--- src/rtl/mult_pkg.sv ---
// Shared types and defaults for the sequential radix-2 Booth multiplier.
// Holds the FSM state encoding and the Booth recoding helper.
package mult_pkg;

  localparam int MULT_WIDTH = 32;
  localparam int MULT_CNT_W = 6;

  typedef enum logic [1:0] {
    IDLE = 2'd0,
    RUN  = 2'd1,
    DONE = 2'd2
  } state_t;

  typedef enum logic [1:0] {
    OP_NOP = 2'd0,
    OP_ADD = 2'd1,
    OP_SUB = 2'd2
  } booth_op_t;

  // Radix-2 Booth recoding of the current multiplier bit pair {Q[0], q_1}.
  function automatic booth_op_t booth_decode(input logic q0, input logic q_1);
    case ({q0, q_1})
      2'b10:   return OP_SUB;
      2'b01:   return OP_ADD;
      default: return OP_NOP;
    endcase
  endfunction

endpackage

--- src/rtl/mult_booth_step.sv ---
// One combinational Booth iteration: conditional add/subtract of M into acc,
// then arithmetic shift right of {acc, Q, q_1} by one bit.
module booth_step
  import mult_pkg::*;
#(
  parameter int WIDTH = MULT_WIDTH
) (
  input  logic [WIDTH:0]   acc_in,
  input  logic [WIDTH-1:0] q_in,
  input  logic             q_1_in,
  input  logic [WIDTH:0]   m_in,
  output logic [WIDTH:0]   acc_out,
  output logic [WIDTH-1:0] q_out,
  output logic             q_1_out
);

  booth_op_t      op;
  logic [WIDTH:0] sum;

  always_comb begin
    op = booth_decode(q_in[0], q_1_in);
    sum = acc_in;
    case (op)
      OP_ADD:  sum = acc_in + m_in;
      OP_SUB:  sum = acc_in - m_in;
      default: sum = acc_in;
    endcase
    // Sign bit of the (WIDTH+1)-bit accumulator is replicated on the shift.
    acc_out = {sum[WIDTH], sum[WIDTH:1]};
    q_out   = {sum[0], q_in[WIDTH-1:1]};
    q_1_out = q_in[0];
  end

endmodule

--- src/rtl/mult_booth.sv ---
// Sequential signed WIDTH x WIDTH multiplier, one Booth step per clock.
// Accepts in IDLE on control, publishes the product on Hi/Lo with a done pulse.
module mult_booth
  import mult_pkg::*;
#(
  parameter int WIDTH = MULT_WIDTH,
  parameter int CNT_W = MULT_CNT_W
) (
  input  logic             clk,
  input  logic             reset,
  input  logic             control,
  input  logic [WIDTH-1:0] A,
  input  logic [WIDTH-1:0] B,
  output logic [WIDTH-1:0] Hi,
  output logic [WIDTH-1:0] Lo,
  output logic             busy,
  output logic             done
);

  state_t           state_reg, state_next;
  logic [WIDTH:0]   acc_reg, acc_next;
  logic [WIDTH:0]   m_reg, m_next;
  logic [WIDTH-1:0] q_reg, q_next;
  logic             q_1_reg, q_1_next;
  logic [CNT_W-1:0] count_reg, count_next;
  logic [WIDTH-1:0] hi_reg, hi_next;
  logic [WIDTH-1:0] lo_reg, lo_next;
  logic             done_reg, done_next;

  logic [WIDTH:0]   step_acc;
  logic [WIDTH-1:0] step_q;
  logic             step_q_1;

  booth_step #(.WIDTH(WIDTH)) u_step (
    .acc_in (acc_reg),
    .q_in   (q_reg),
    .q_1_in (q_1_reg),
    .m_in   (m_reg),
    .acc_out(step_acc),
    .q_out  (step_q),
    .q_1_out(step_q_1)
  );

  always_comb begin
    state_next = state_reg;
    acc_next   = acc_reg;
    m_next     = m_reg;
    q_next     = q_reg;
    q_1_next   = q_1_reg;
    count_next = count_reg;
    hi_next    = hi_reg;
    lo_next    = lo_reg;
    done_next  = 1'b0;
    case (state_reg)
      IDLE: begin
        if (control) begin
          m_next     = {A[WIDTH-1], A};
          acc_next   = '0;
          q_next     = B;
          q_1_next   = 1'b0;
          count_next = '0;
          state_next = RUN;
        end
      end
      RUN: begin
        acc_next   = step_acc;
        q_next     = step_q;
        q_1_next   = step_q_1;
        count_next = count_reg + CNT_W'(1);
        if (count_reg == CNT_W'(WIDTH - 1)) state_next = DONE;
      end
      DONE: begin
        // acc[WIDTH] is only guard headroom; the product is {acc[WIDTH-1:0], Q}.
        hi_next    = acc_reg[WIDTH-1:0];
        lo_next    = q_reg;
        done_next  = 1'b1;
        state_next = IDLE;
      end
      default: state_next = IDLE;
    endcase
  end

  always_ff @(posedge clk) begin
    if (!reset) begin
      state_reg <= IDLE;
      acc_reg   <= '0;
      m_reg     <= '0;
      q_reg     <= '0;
      q_1_reg   <= 1'b0;
      count_reg <= '0;
      hi_reg    <= '0;
      lo_reg    <= '0;
      done_reg  <= 1'b0;
    end else begin
      state_reg <= state_next;
      acc_reg   <= acc_next;
      m_reg     <= m_next;
      q_reg     <= q_next;
      q_1_reg   <= q_1_next;
      count_reg <= count_next;
      hi_reg    <= hi_next;
      lo_reg    <= lo_next;
      done_reg  <= done_next;
    end
  end

  assign Hi   = hi_reg;
  assign Lo   = lo_reg;
  assign done = done_reg;
  assign busy = (state_reg != IDLE);

endmodule

--- config.mk ---
export PLATFORM = ihp-sg13g2
export DESIGN_NAME = mult_booth
export DESIGN_NICKNAME = d
export VERILOG_FILES = /design/src/rtl/mult_pkg.sv /design/src/rtl/mult_booth_step.sv /design/src/rtl/mult_booth.sv
export SDC_FILE = /design/constraint.sdc
export NUM_CORES = 1
export LEC_CHECK = 0
export ABC_AREA = 1
export ABC_CLOCK_PERIOD_IN_PS = 5800
export BUFFER_PORTS_ARGS = -buffer_cell sg13g2_buf_2
export CORE_MARGIN = 20
export CORE_UTILIZATION = 60
export DETAILED_ROUTE_END_ITERATION = 8
export PLACE_DENSITY = 0.81
export SYNTH_ARGS = -nofsm -noshare
export SYNTH_HDL_FRONTEND = slang
export SYNTH_SLANG_ARGS = --single-unit
--- constraint.sdc ---
create_clock -name clk -period 5.8 [get_ports clk]
set_input_delay 1.16 -clock clk [delete_from_list [all_inputs] [get_ports clk]]
set_output_delay 1.16 -clock clk [all_outputs]
set_load 0.03 [all_outputs]
[Word-level counts from Yosys, hierarchy flattened]
Cells that the tools add are included.
Storage, ports and cells
  flip-flop bits (word level): 171
  bits in latches: 0
  RAM bits: 0
  ROM bits: 0
  bits of input ports: 67
  memories kept: 0
Cells by class
  add/sub/neg operators: 3
  $mul: 0
  div/mod/pow operators: 0
  $lt $le $gt $ge: 0
  equal/unequal tests: 9
  shifts and indexed selects: 0
  muxes and demuxes: 14
  bitwise gates (word level): 0
  reductions and logical operators: 6
Operator list (number)
  $pmux W33 S2: 2
  $pmux W32 S2: 1
  $add A33 B33 Y33: 1
  $mux W33: 1
  $sub A33 B33 Y33: 1
  $mux W32: 1
  $pmux W6 S2: 1
  $pmux W2 S2: 2
  $add A6 B1 Y6 const B: 1
  $eq A2 B1 Y1 const B: 3
  $eq A2 B2 Y1 const B: 3
  $eq A6 B5 Y1 const B: 1
  $mux W6: 1
  $reduce_and A2 Y1: 3
  $mux W2: 2
  $ne A2 B2 Y1 const B: 2
  $reduce_bool A2 Y1: 2
  $logic_not A2 Y1: 1
  $mux W1: 2
  $pmux W1 S2: 1

[Depth between registers and ports, before layout]
Gate-level depths: netlist of run 1.
  depth in word-level cells: 5
  gate-level depth with buffers: 41

[Modules after synthesis]
Synthesis of run 1 repeated with hierarchy kept, for this count alone.
Unflattened totals
  cell total of the unflattened synthesis: 1317
  area total of the unflattened synthesis: 17960.6 µm²
Modules (own cells, without submodules)
  mult_booth: times used 1, cells an instance 755, area each 13275.8 µm², sequential area each 8377.1 µm²
  booth_step: times used 1, cells an instance 562, area each 4684.8 µm², sequential area each 0.0 µm²

[Least setup slack after synthesis of run 1]
No wires, ideal clock.
  kind: register to register
  start point: register m_reg[1]
  end point: register acc_reg[30]
  library setup time: 0.123 ns
  data arrival time: 2.910 ns
  required time: 5.677 ns
  slack: 2.767 ns
  stages on the path, launching flop included: 38
  buffers on the path: 0
  cell sequence: dfrbpq_1 inv_8 nand4_1 nor2_2 nand3_1 nand2b_1 nand2b_2 nand2b_2 nand3b_1 nand3b_1 nand3b_1 nor2_2 inv_2 nor2_2 inv_2 nor2_2 inv_2 nor2_2 (+2 left out) nand3_1 nor2_2 nand2_2 nor3_2 nor2_1 xnor2_1 inv_2 nor2_1 nand2b_2 nor2_2 nand2_2 nand2_2 nand2_2 nand2_2 nand2_2 nand3_1 nand3_1 a21oi_1
On the way
  cells in the longest elaborated chain, start to end: 3
  elaborated cells between the ends (all ways): 4
  those cells by class: 2 x add/sub; 2 x mux
RTL lines
  start, declared: line mult_booth.sv:22  | logic [WIDTH:0] m_reg, m_next;
  start signal, assigned: line mult_booth.sv:97  | m_reg <= m_next;
  $sub A33 B33 Y33 or $add A33 B33 Y33 (tied branches): line mult_booth_step.sv:25, mult_booth_step.sv:24
  $pmux W33 S2 *: line mult_booth_step.sv:23  | case (op)
  $pmux W33 S2 *: line mult_booth.sv:54  | case (state_reg)
  end signal, assigned: line mult_booth.sv:96  | acc_reg <= acc_next;
  end, declared: line mult_booth.sv:21  | logic [WIDTH:0] acc_reg, acc_next;
Every way passes the cells marked *; elsewhere a longest branch is shown, timed or not.
A chain may end at the register's enable or synchronous reset.

==> impl_metrics.py, run 1 <==
metrics = {
    "placement": {
        "place_area_um2": 19560,
        "port_buffers": 132,
        "dp_hpwl_mm": 26.14,
        "place_ws_ps": 2208,
        "dp_cells": 1494,
        "place_congestion": 0.5431,
    },
    "sta": {
        "tightestPinTransition_ps": 562.3,
        "max_freq_ghz": 0.2730,
        "finalSetupTns_ps": 0,
        "rsz0062_at_grt": "no",
        "period_needed_ps": 3663,
        "fin_ws_ps": 2137,
        "setup_viol": 0,
        "drv_slew": 0,
        "skew_ps": 7.193,
        "slew_headroom_pct": 77.57,
        "drv_fanout": 1,
        "holdWs_ps": 296.9,
        "period_share_pct": 63.16,
        "finalHoldViolCount": 0,
    },
    "clock_network": {
        "h-tree-depth": 5,
        "cts_buffer_depth": 3,
        "postCtsSetupRepairBufs": 0,
        "hold_buffers": 0,
        "post_cts_resized": 0,
        "cts_tree": "built",
        "cts_buffers": 49,
        "clk_root_buffer_cell": "buf_8",
        "path_clk_slew_ps": 30,
        "clock_sink_count": 170,
        "clk_latency_ps": 370,
    },
    "global_routing": {
        "use_metal3_pct": 15.97,
        "top_usage_layer": "Metal2",
        "grt_pass1_wl_mm": 53.47,
        "grt_max_degree": 17,
        "grt_overflow_total": 0,
        "groute.usage.overall_pct": 10.41,
        "grt_use_metal2_pct": 26.81,
        "antenna_found_initial": 0,
        "metal4_usage_pct": 0.05154,
        "grt_pass1_vias": 8694,
    },
    "floorplan": {
        "rows": 43,
        "die-area_um2": 43440,
        "die_h_um": 208.4,
        "pin_count": 133,
        "core_area_um2": 27310,
        "initial_core_util_pct": 62.33,
        "tapCellCount": 0,
        "die_w_um": 208.4,
    },
    "synth": {
        "postSynthCellCount": 1167,
        "synth.area.top_cells": "dfrbpq_1 49%, a21oi_1 8.7%, o21ai_1 8.4%",
        "synth_top_area_share_pct": 48.93,
        "yosysSeqAreaShare_pct": 48.93,
        "syn_area_um2": 17020,
        "ys_warn_count": 1,
        "avgSynthCellArea_um2": 14.59,
        "yosysTopAreaCell": "dfrbpq_1",
        "ys_ff_latch": 170,
        "ys_types": 33,
        "ys.flop_type": "dfrbpq_1",
    },
    "critical_path": {
        "slowest_delay_ps": 230,
        "worstSetupPathType": "reg -> reg",
        "reg2reg_to": "acc_reg[28]",
        "reg2regPathDepth": 37,
        "start_kind": "register",
        "crit_fanout": 7,
        "cp_slowest_cell": "dfrbpq_1",
        "cp-endpoint": "acc_reg[28]",
        "r2r_setup_slack_ps": 2140,
        "critical-path-top-cell-by-count": "nand3_1",
        "arrival_ps": 3900,
        "cp-end-kind": "register",
        "cp.required_ps": 6040,
        "r2r_start": "q_1_reg",
        "crit_start": "q_1_reg",
    },
    "cells_and_area": {
        "fin_cells": 1553,
        "num_antenna_cells": 0,
        "syn_to_final_growth_pct": 24.07,
        "final_cell_mix": "170 x dfrbpq_1, 170 x tiehi, 164 x a21oi_1",
        "final_nets": 1612,
        "post-route-util_pct": 77.34,
        "drive_gt1_share_pct": 15.39,
        "design_area_um2": 21120,
        "nFillCells": 1240,
    },
    "route": {
        "wl_per_cell_um": 21.31,
        "via_count": 8575,
        "drc": 0,
        "routed_wl_mm": 33.09,
        "drtIter0Drc": 359,
        "ant_nets": 0,
        "viasPerCell": 5.522,
        "firstDrtPassIters": 4,
    },
    "power": {
        "power_mw": 3.258,
        "powerDensity_nw_per_um2": 154.3,
        "p_leak_nw": 512.5,
        "ir_drop_uv": 3685,
    },
    "worst_hold_path": {
        "hp-start": "count_reg[3]",
        "whs_path_depth": 2,
        "hp-class": "reg -> reg",
    },
    "flow_run": {
        "cap_violations": 0,
    },
    "status": {
        "status": "complete, but fails checks",
        "violations": "fanout limit",
    },
}
## area by class of cell
| type | instances | area [um^2] | area share, % |
|---|---|---|---|
| clock buffer | 49 | 1504 | 7.123 |
| clock inverter | 10 | 54.43 | 0.2578 |
| inverter | 157 | 916.3 | 4.339 |
| multi-input combinational | 773 | 7216 | 34.17 |
| sequential | 170 | 8328 | 39.44 |
| tie | 170 | 1234 | 5.842 |
| timing repair buffer | 224 | 1865 | 8.832 |
## synth_stat cells, types with 3 or more instances
| master | n |
|---|---|
| a221oi_1 | 26 |
| nor2_2 | 11 |
| nand3_1 | 57 |
| a22oi_1 | 5 |
| nor3_1 | 3 |
| a21oi_1 | 164 |
| inv_2 | 12 |
| and2_1 | 8 |
| nand2b_2 | 4 |
| nand2_2 | 19 |
| nand2_1 | 143 |
| nand3b_1 | 25 |
| a21o_1 | 3 |
| nand2b_1 | 34 |
| buf_8 | 4 |
| o21ai_1 | 158 |
| buf_1 | 60 |
| a21oi_2 | 4 |
| xnor2_1 | 35 |
| nor2b_1 | 16 |
| nor2_1 | 53 |
| inv_4 | 5 |
| inv_1 | 139 |
| dfrbpq_1 | 170 |
## routing by layer
layer	vias up	wire length, um
Metal2	3788	18110
Metal1	4592	-
Metal3	193	14010
Metal4	2	977
Metal5	-	4
## how the worst min path moves through the flow
stage                               to  slack, ps
after floorplan           count_reg[1]        260
after global placement    count_reg[1]        270
after detailed placement  count_reg[1]        280
after CTS                 count_reg[4]        300
after global routing      count_reg[4]        310
final                     count_reg[3]        300
## cells by family (layout without fill, tap and decap cells)
group / after synthesis / after routing / share of synthesized area [%]
flops: 170 / 170 / 48.93
buf+inv: 223 / 440 / 8.635
compound gates: 360 / 360 / 20.26
xor+xnor: 36 / 36 / 3.070
other cells: 1 / 170 / 0.04264
simple gates: 377 / 377 / 19.06
## worst max-delay path: cells and delay by family, from the launching register on
family / cells / cell delay, ps
simple gates: 31 / 2680
compound gates: 4 / 460
flops: 1 / 230
buf+inv: 2 / 210
## power by group
| part | total (mW) | internal [mW] | switching [mW] |
|---|---|---|---|
| logic | 0.375 | 0.142 | 0.233 |
| clock network | 1.20 | 0.823 | 0.380 |
| registers | 1.68 | 1.66 | 0.0219 |
| total | 3.26 | 2.62 | 0.635 |
Power figures use the tool's default switching activity.
==> inputs of run 2 (changes only) <==
--- a/config.mk
+++ b/config.mk
@@ -6,12 +6,12 @@
 export NUM_CORES = 1
 export LEC_CHECK = 0
 export ABC_AREA = 1
-export ABC_CLOCK_PERIOD_IN_PS = 5800
+export ABC_CLOCK_PERIOD_IN_PS = 3100
 export BUFFER_PORTS_ARGS = -buffer_cell sg13g2_buf_2
 export CORE_MARGIN = 20
-export CORE_UTILIZATION = 60
+export CORE_UTILIZATION = 53
 export DETAILED_ROUTE_END_ITERATION = 8
-export PLACE_DENSITY = 0.81
+export PLACE_DENSITY = 0.76
 export SYNTH_ARGS = -nofsm -noshare
 export SYNTH_HDL_FRONTEND = slang
 export SYNTH_SLANG_ARGS = --single-unit
==> constraint.sdc (replaced) <==
create_clock -name clk -period 3.1 [get_ports clk]
set_input_delay 0.62 -clock clk [delete_from_list [all_inputs] [get_ports clk]]
set_output_delay 0.62 -clock clk [all_outputs]
set_load 0.03 [all_outputs]
==> run 2 against run 1 <==
Against the previous run:
- the run ends with fanout limit, setup timing unresolved
- clock power up 89%
- register-to-register slack worse by 2700 ps
- wire length up 18%
==> impl_metrics.py, run 2 (synthesis results as in run 1) <==
metrics = {
    "status": {
        "status": "complete, but fails checks",
        "violations": "fanout limit, setup timing",
    },
    "sta": {
        "max_freq_ghz": 0.2738,
        "slew_headroom_pct": 85.52,
        "drv_slew": 0,
        "rsz0062_at_grt": "yes",
        "period_needed_ps": 3652,
        "tightestPinTransition_ps": 363.1,
        "finalHoldViolCount": 0,
        "setup_viol": 13,
        "fin_ws_ps": -552.0,
        "drv_fanout": 1,
        "skew_ps": 5.610,
        "period_share_pct": 117.8,
    },
    "global_routing": {
        "grt_pass1_wl_mm": 63.06,
        "grt_max_degree": 17,
        "grt_pass1_vias": 9891,
        "grt_overflow_total": 0,
        "groute.usage.overall_pct": 11.08,
        "antenna_found_initial": 0,
    },
    "floorplan": {
        "die_h_um": 219.2,
        "rows": 46,
        "core_area_um2": 31130,
        "pin_count": 133,
        "die_w_um": 219.2,
        "die-area_um2": 48050,
        "tapCellCount": 0,
        "initial_core_util_pct": 54.67,
    },
    "placement": {
        "port_buffers": 132,
        "place_congestion": 0.5458,
        "dp_hpwl_mm": 27.10,
        "place_area_um2": 20560,
    },
    "critical_path": {
        "arrival_ps": 3900,
        "start_kind": "register",
        "critPathBufInv": 4,
        "critical-path-top-cell-by-count": "nand3_1",
        "r2r_start": "m_reg[0]",
        "worstSetupPathType": "reg -> reg",
        "crit_fanout": 2,
        "cp.required_ps": 3350,
        "cp_slowest_cell": "dfrbpq_2",
        "cp_top_family": "simple AND/OR/NAND/NOR gates",
        "r2r_setup_slack_ps": -550,
        "reg2reg_to": "acc_reg[28]",
        "slowest_delay_ps": 190,
        "cp-end-kind": "register",
        "reg2regPathDepth": 34,
    },
    "power": {
        "power_mw": 6.380,
        "powerDensity_nw_per_um2": 275.2,
        "ir_drop_uv": 5131,
        "p_leak_nw": 642.3,
    },
    "route": {
        "drc": 0,
        "viasPerCell": 5.415,
        "via_count": 9709,
        "firstDrtPassIters": 5,
        "wl_per_cell_um": 21.72,
        "ant_nets": 0,
        "drtIter0Drc": 556,
        "routed_wl_mm": 38.95,
    },
    "clock_network": {
        "path_clk_slew_ps": 30,
        "clk_latency_ps": 370,
        "h-tree-depth": 5,
        "clk_root_buffer_cell": "buf_8",
        "cts_buffers": 49,
        "cts_tree": "built",
        "clock_sink_count": 170,
        "cts_buffer_depth": 3,
    },
    "cells_and_area": {
        "syn_to_final_growth_pct": 36.19,
        "regArea_um2": 8337,
        "drive_gt1_share_pct": 17.90,
        "final_common_cell": "buf_1",
        "nFillCells": 1453,
        "multi_input_area_um2": 7386,
        "final_nets": 1852,
        "num_antenna_cells": 0,
        "final_cell_mix": "302 x buf_1, 170 x tiehi, 165 x dfrbpq_1",
        "design_area_um2": 23180,
    },
    "flow_run": {
        "cap_violations": 0,
    },
    "worst_hold_path": {
        "hold-path-endpoint": "count_reg[1]",
        "hp-class": "reg -> reg",
        "hp-start": "count_reg[1]",
        "whs_path_depth": 2,
    },
}
## run 2: cell count changes in the layout (fill, tap and decap cells not counted), sizes merged
cell / previous run / this run
buf: 273 / 513
## run 2: metrics by stage
stage	setup TNS (ps)	utilization [%]	setup WS, ps	hold slack (ps)	std cells
after floorplan	0	-	67.12	261.4	1336
after global placement	-279.5	66.05	-79.90	273.6	1631
after detailed placement	-1115	66.05	-212.0	279.4	1631
after CTS	-1775	74.93	-166.6	286.3	1846
after global routing	-8633	74.46	-848.1	309.9	1793
final	-4143	74.46	-552.0	291.3	1793
## run 2: power breakdown
group | internal (mW) | switching [mW] | total (mW)
Combinational | 0.414 | 0.552 | 0.966
Clock | 1.54 | 0.729 | 2.27
Sequential | 3.10 | 0.0416 | 3.14
## run 2: worst max path at each step
stage                        start          end  depth (start not counted)
after floorplan           m_reg[1]  acc_reg[30]                         37
after global placement    m_reg[1]  acc_reg[30]                         35
after detailed placement  m_reg[1]  acc_reg[30]                         36
after CTS                 m_reg[1]  acc_reg[30]                         38
after global routing      m_reg[0]  acc_reg[28]                         35
final                     m_reg[0]  acc_reg[28]                         34
## run 2: area by class of cell
| cell class | count | area share [%] |
|---|---|---|
| inverter | 157 | 3.968 |
| timing repair buffer | 464 | 16.16 |
| tie | 170 | 5.322 |
| clock buffer | 49 | 6.489 |
| sequential | 170 | 35.97 |
| multi-input combinational | 773 | 31.86 |
| clock inverter | 10 | 0.2348 |
## run 2: routing by layer
layer,wire [um],vias up,global-route usage [%]
Metal2,20770,4233,29.08
Metal4,2777,4,1.359
Metal1,-,5080,-
Metal5,7,-,0
Metal3,15390,392,15.59
## run 2: worst reg2reg max path: cells and delay by family (launching register included)
| kind | cells | stage delay, ps |
|---|---|---|
| XOR/XNOR | 1 | 150 |
| AND/OR/NAND/NOR | 27 | 2740 |
| AO/OA/AOI/OAI | 2 | 210 |
| buffers and inverters | 4 | 260 |
| flip-flops | 1 | 190 |
## run 2: timing repair
item | in CTS | in global routing
pin swaps | 18 | 46
gates cloned | 0 | 0
setup buffers | 157 | 37
gates resized for setup | 22 | 66
hold buffers | 0 | 0
endpoints found under the hold margin | 0 | 0
endpoints found under the setup margin | 9 | 21
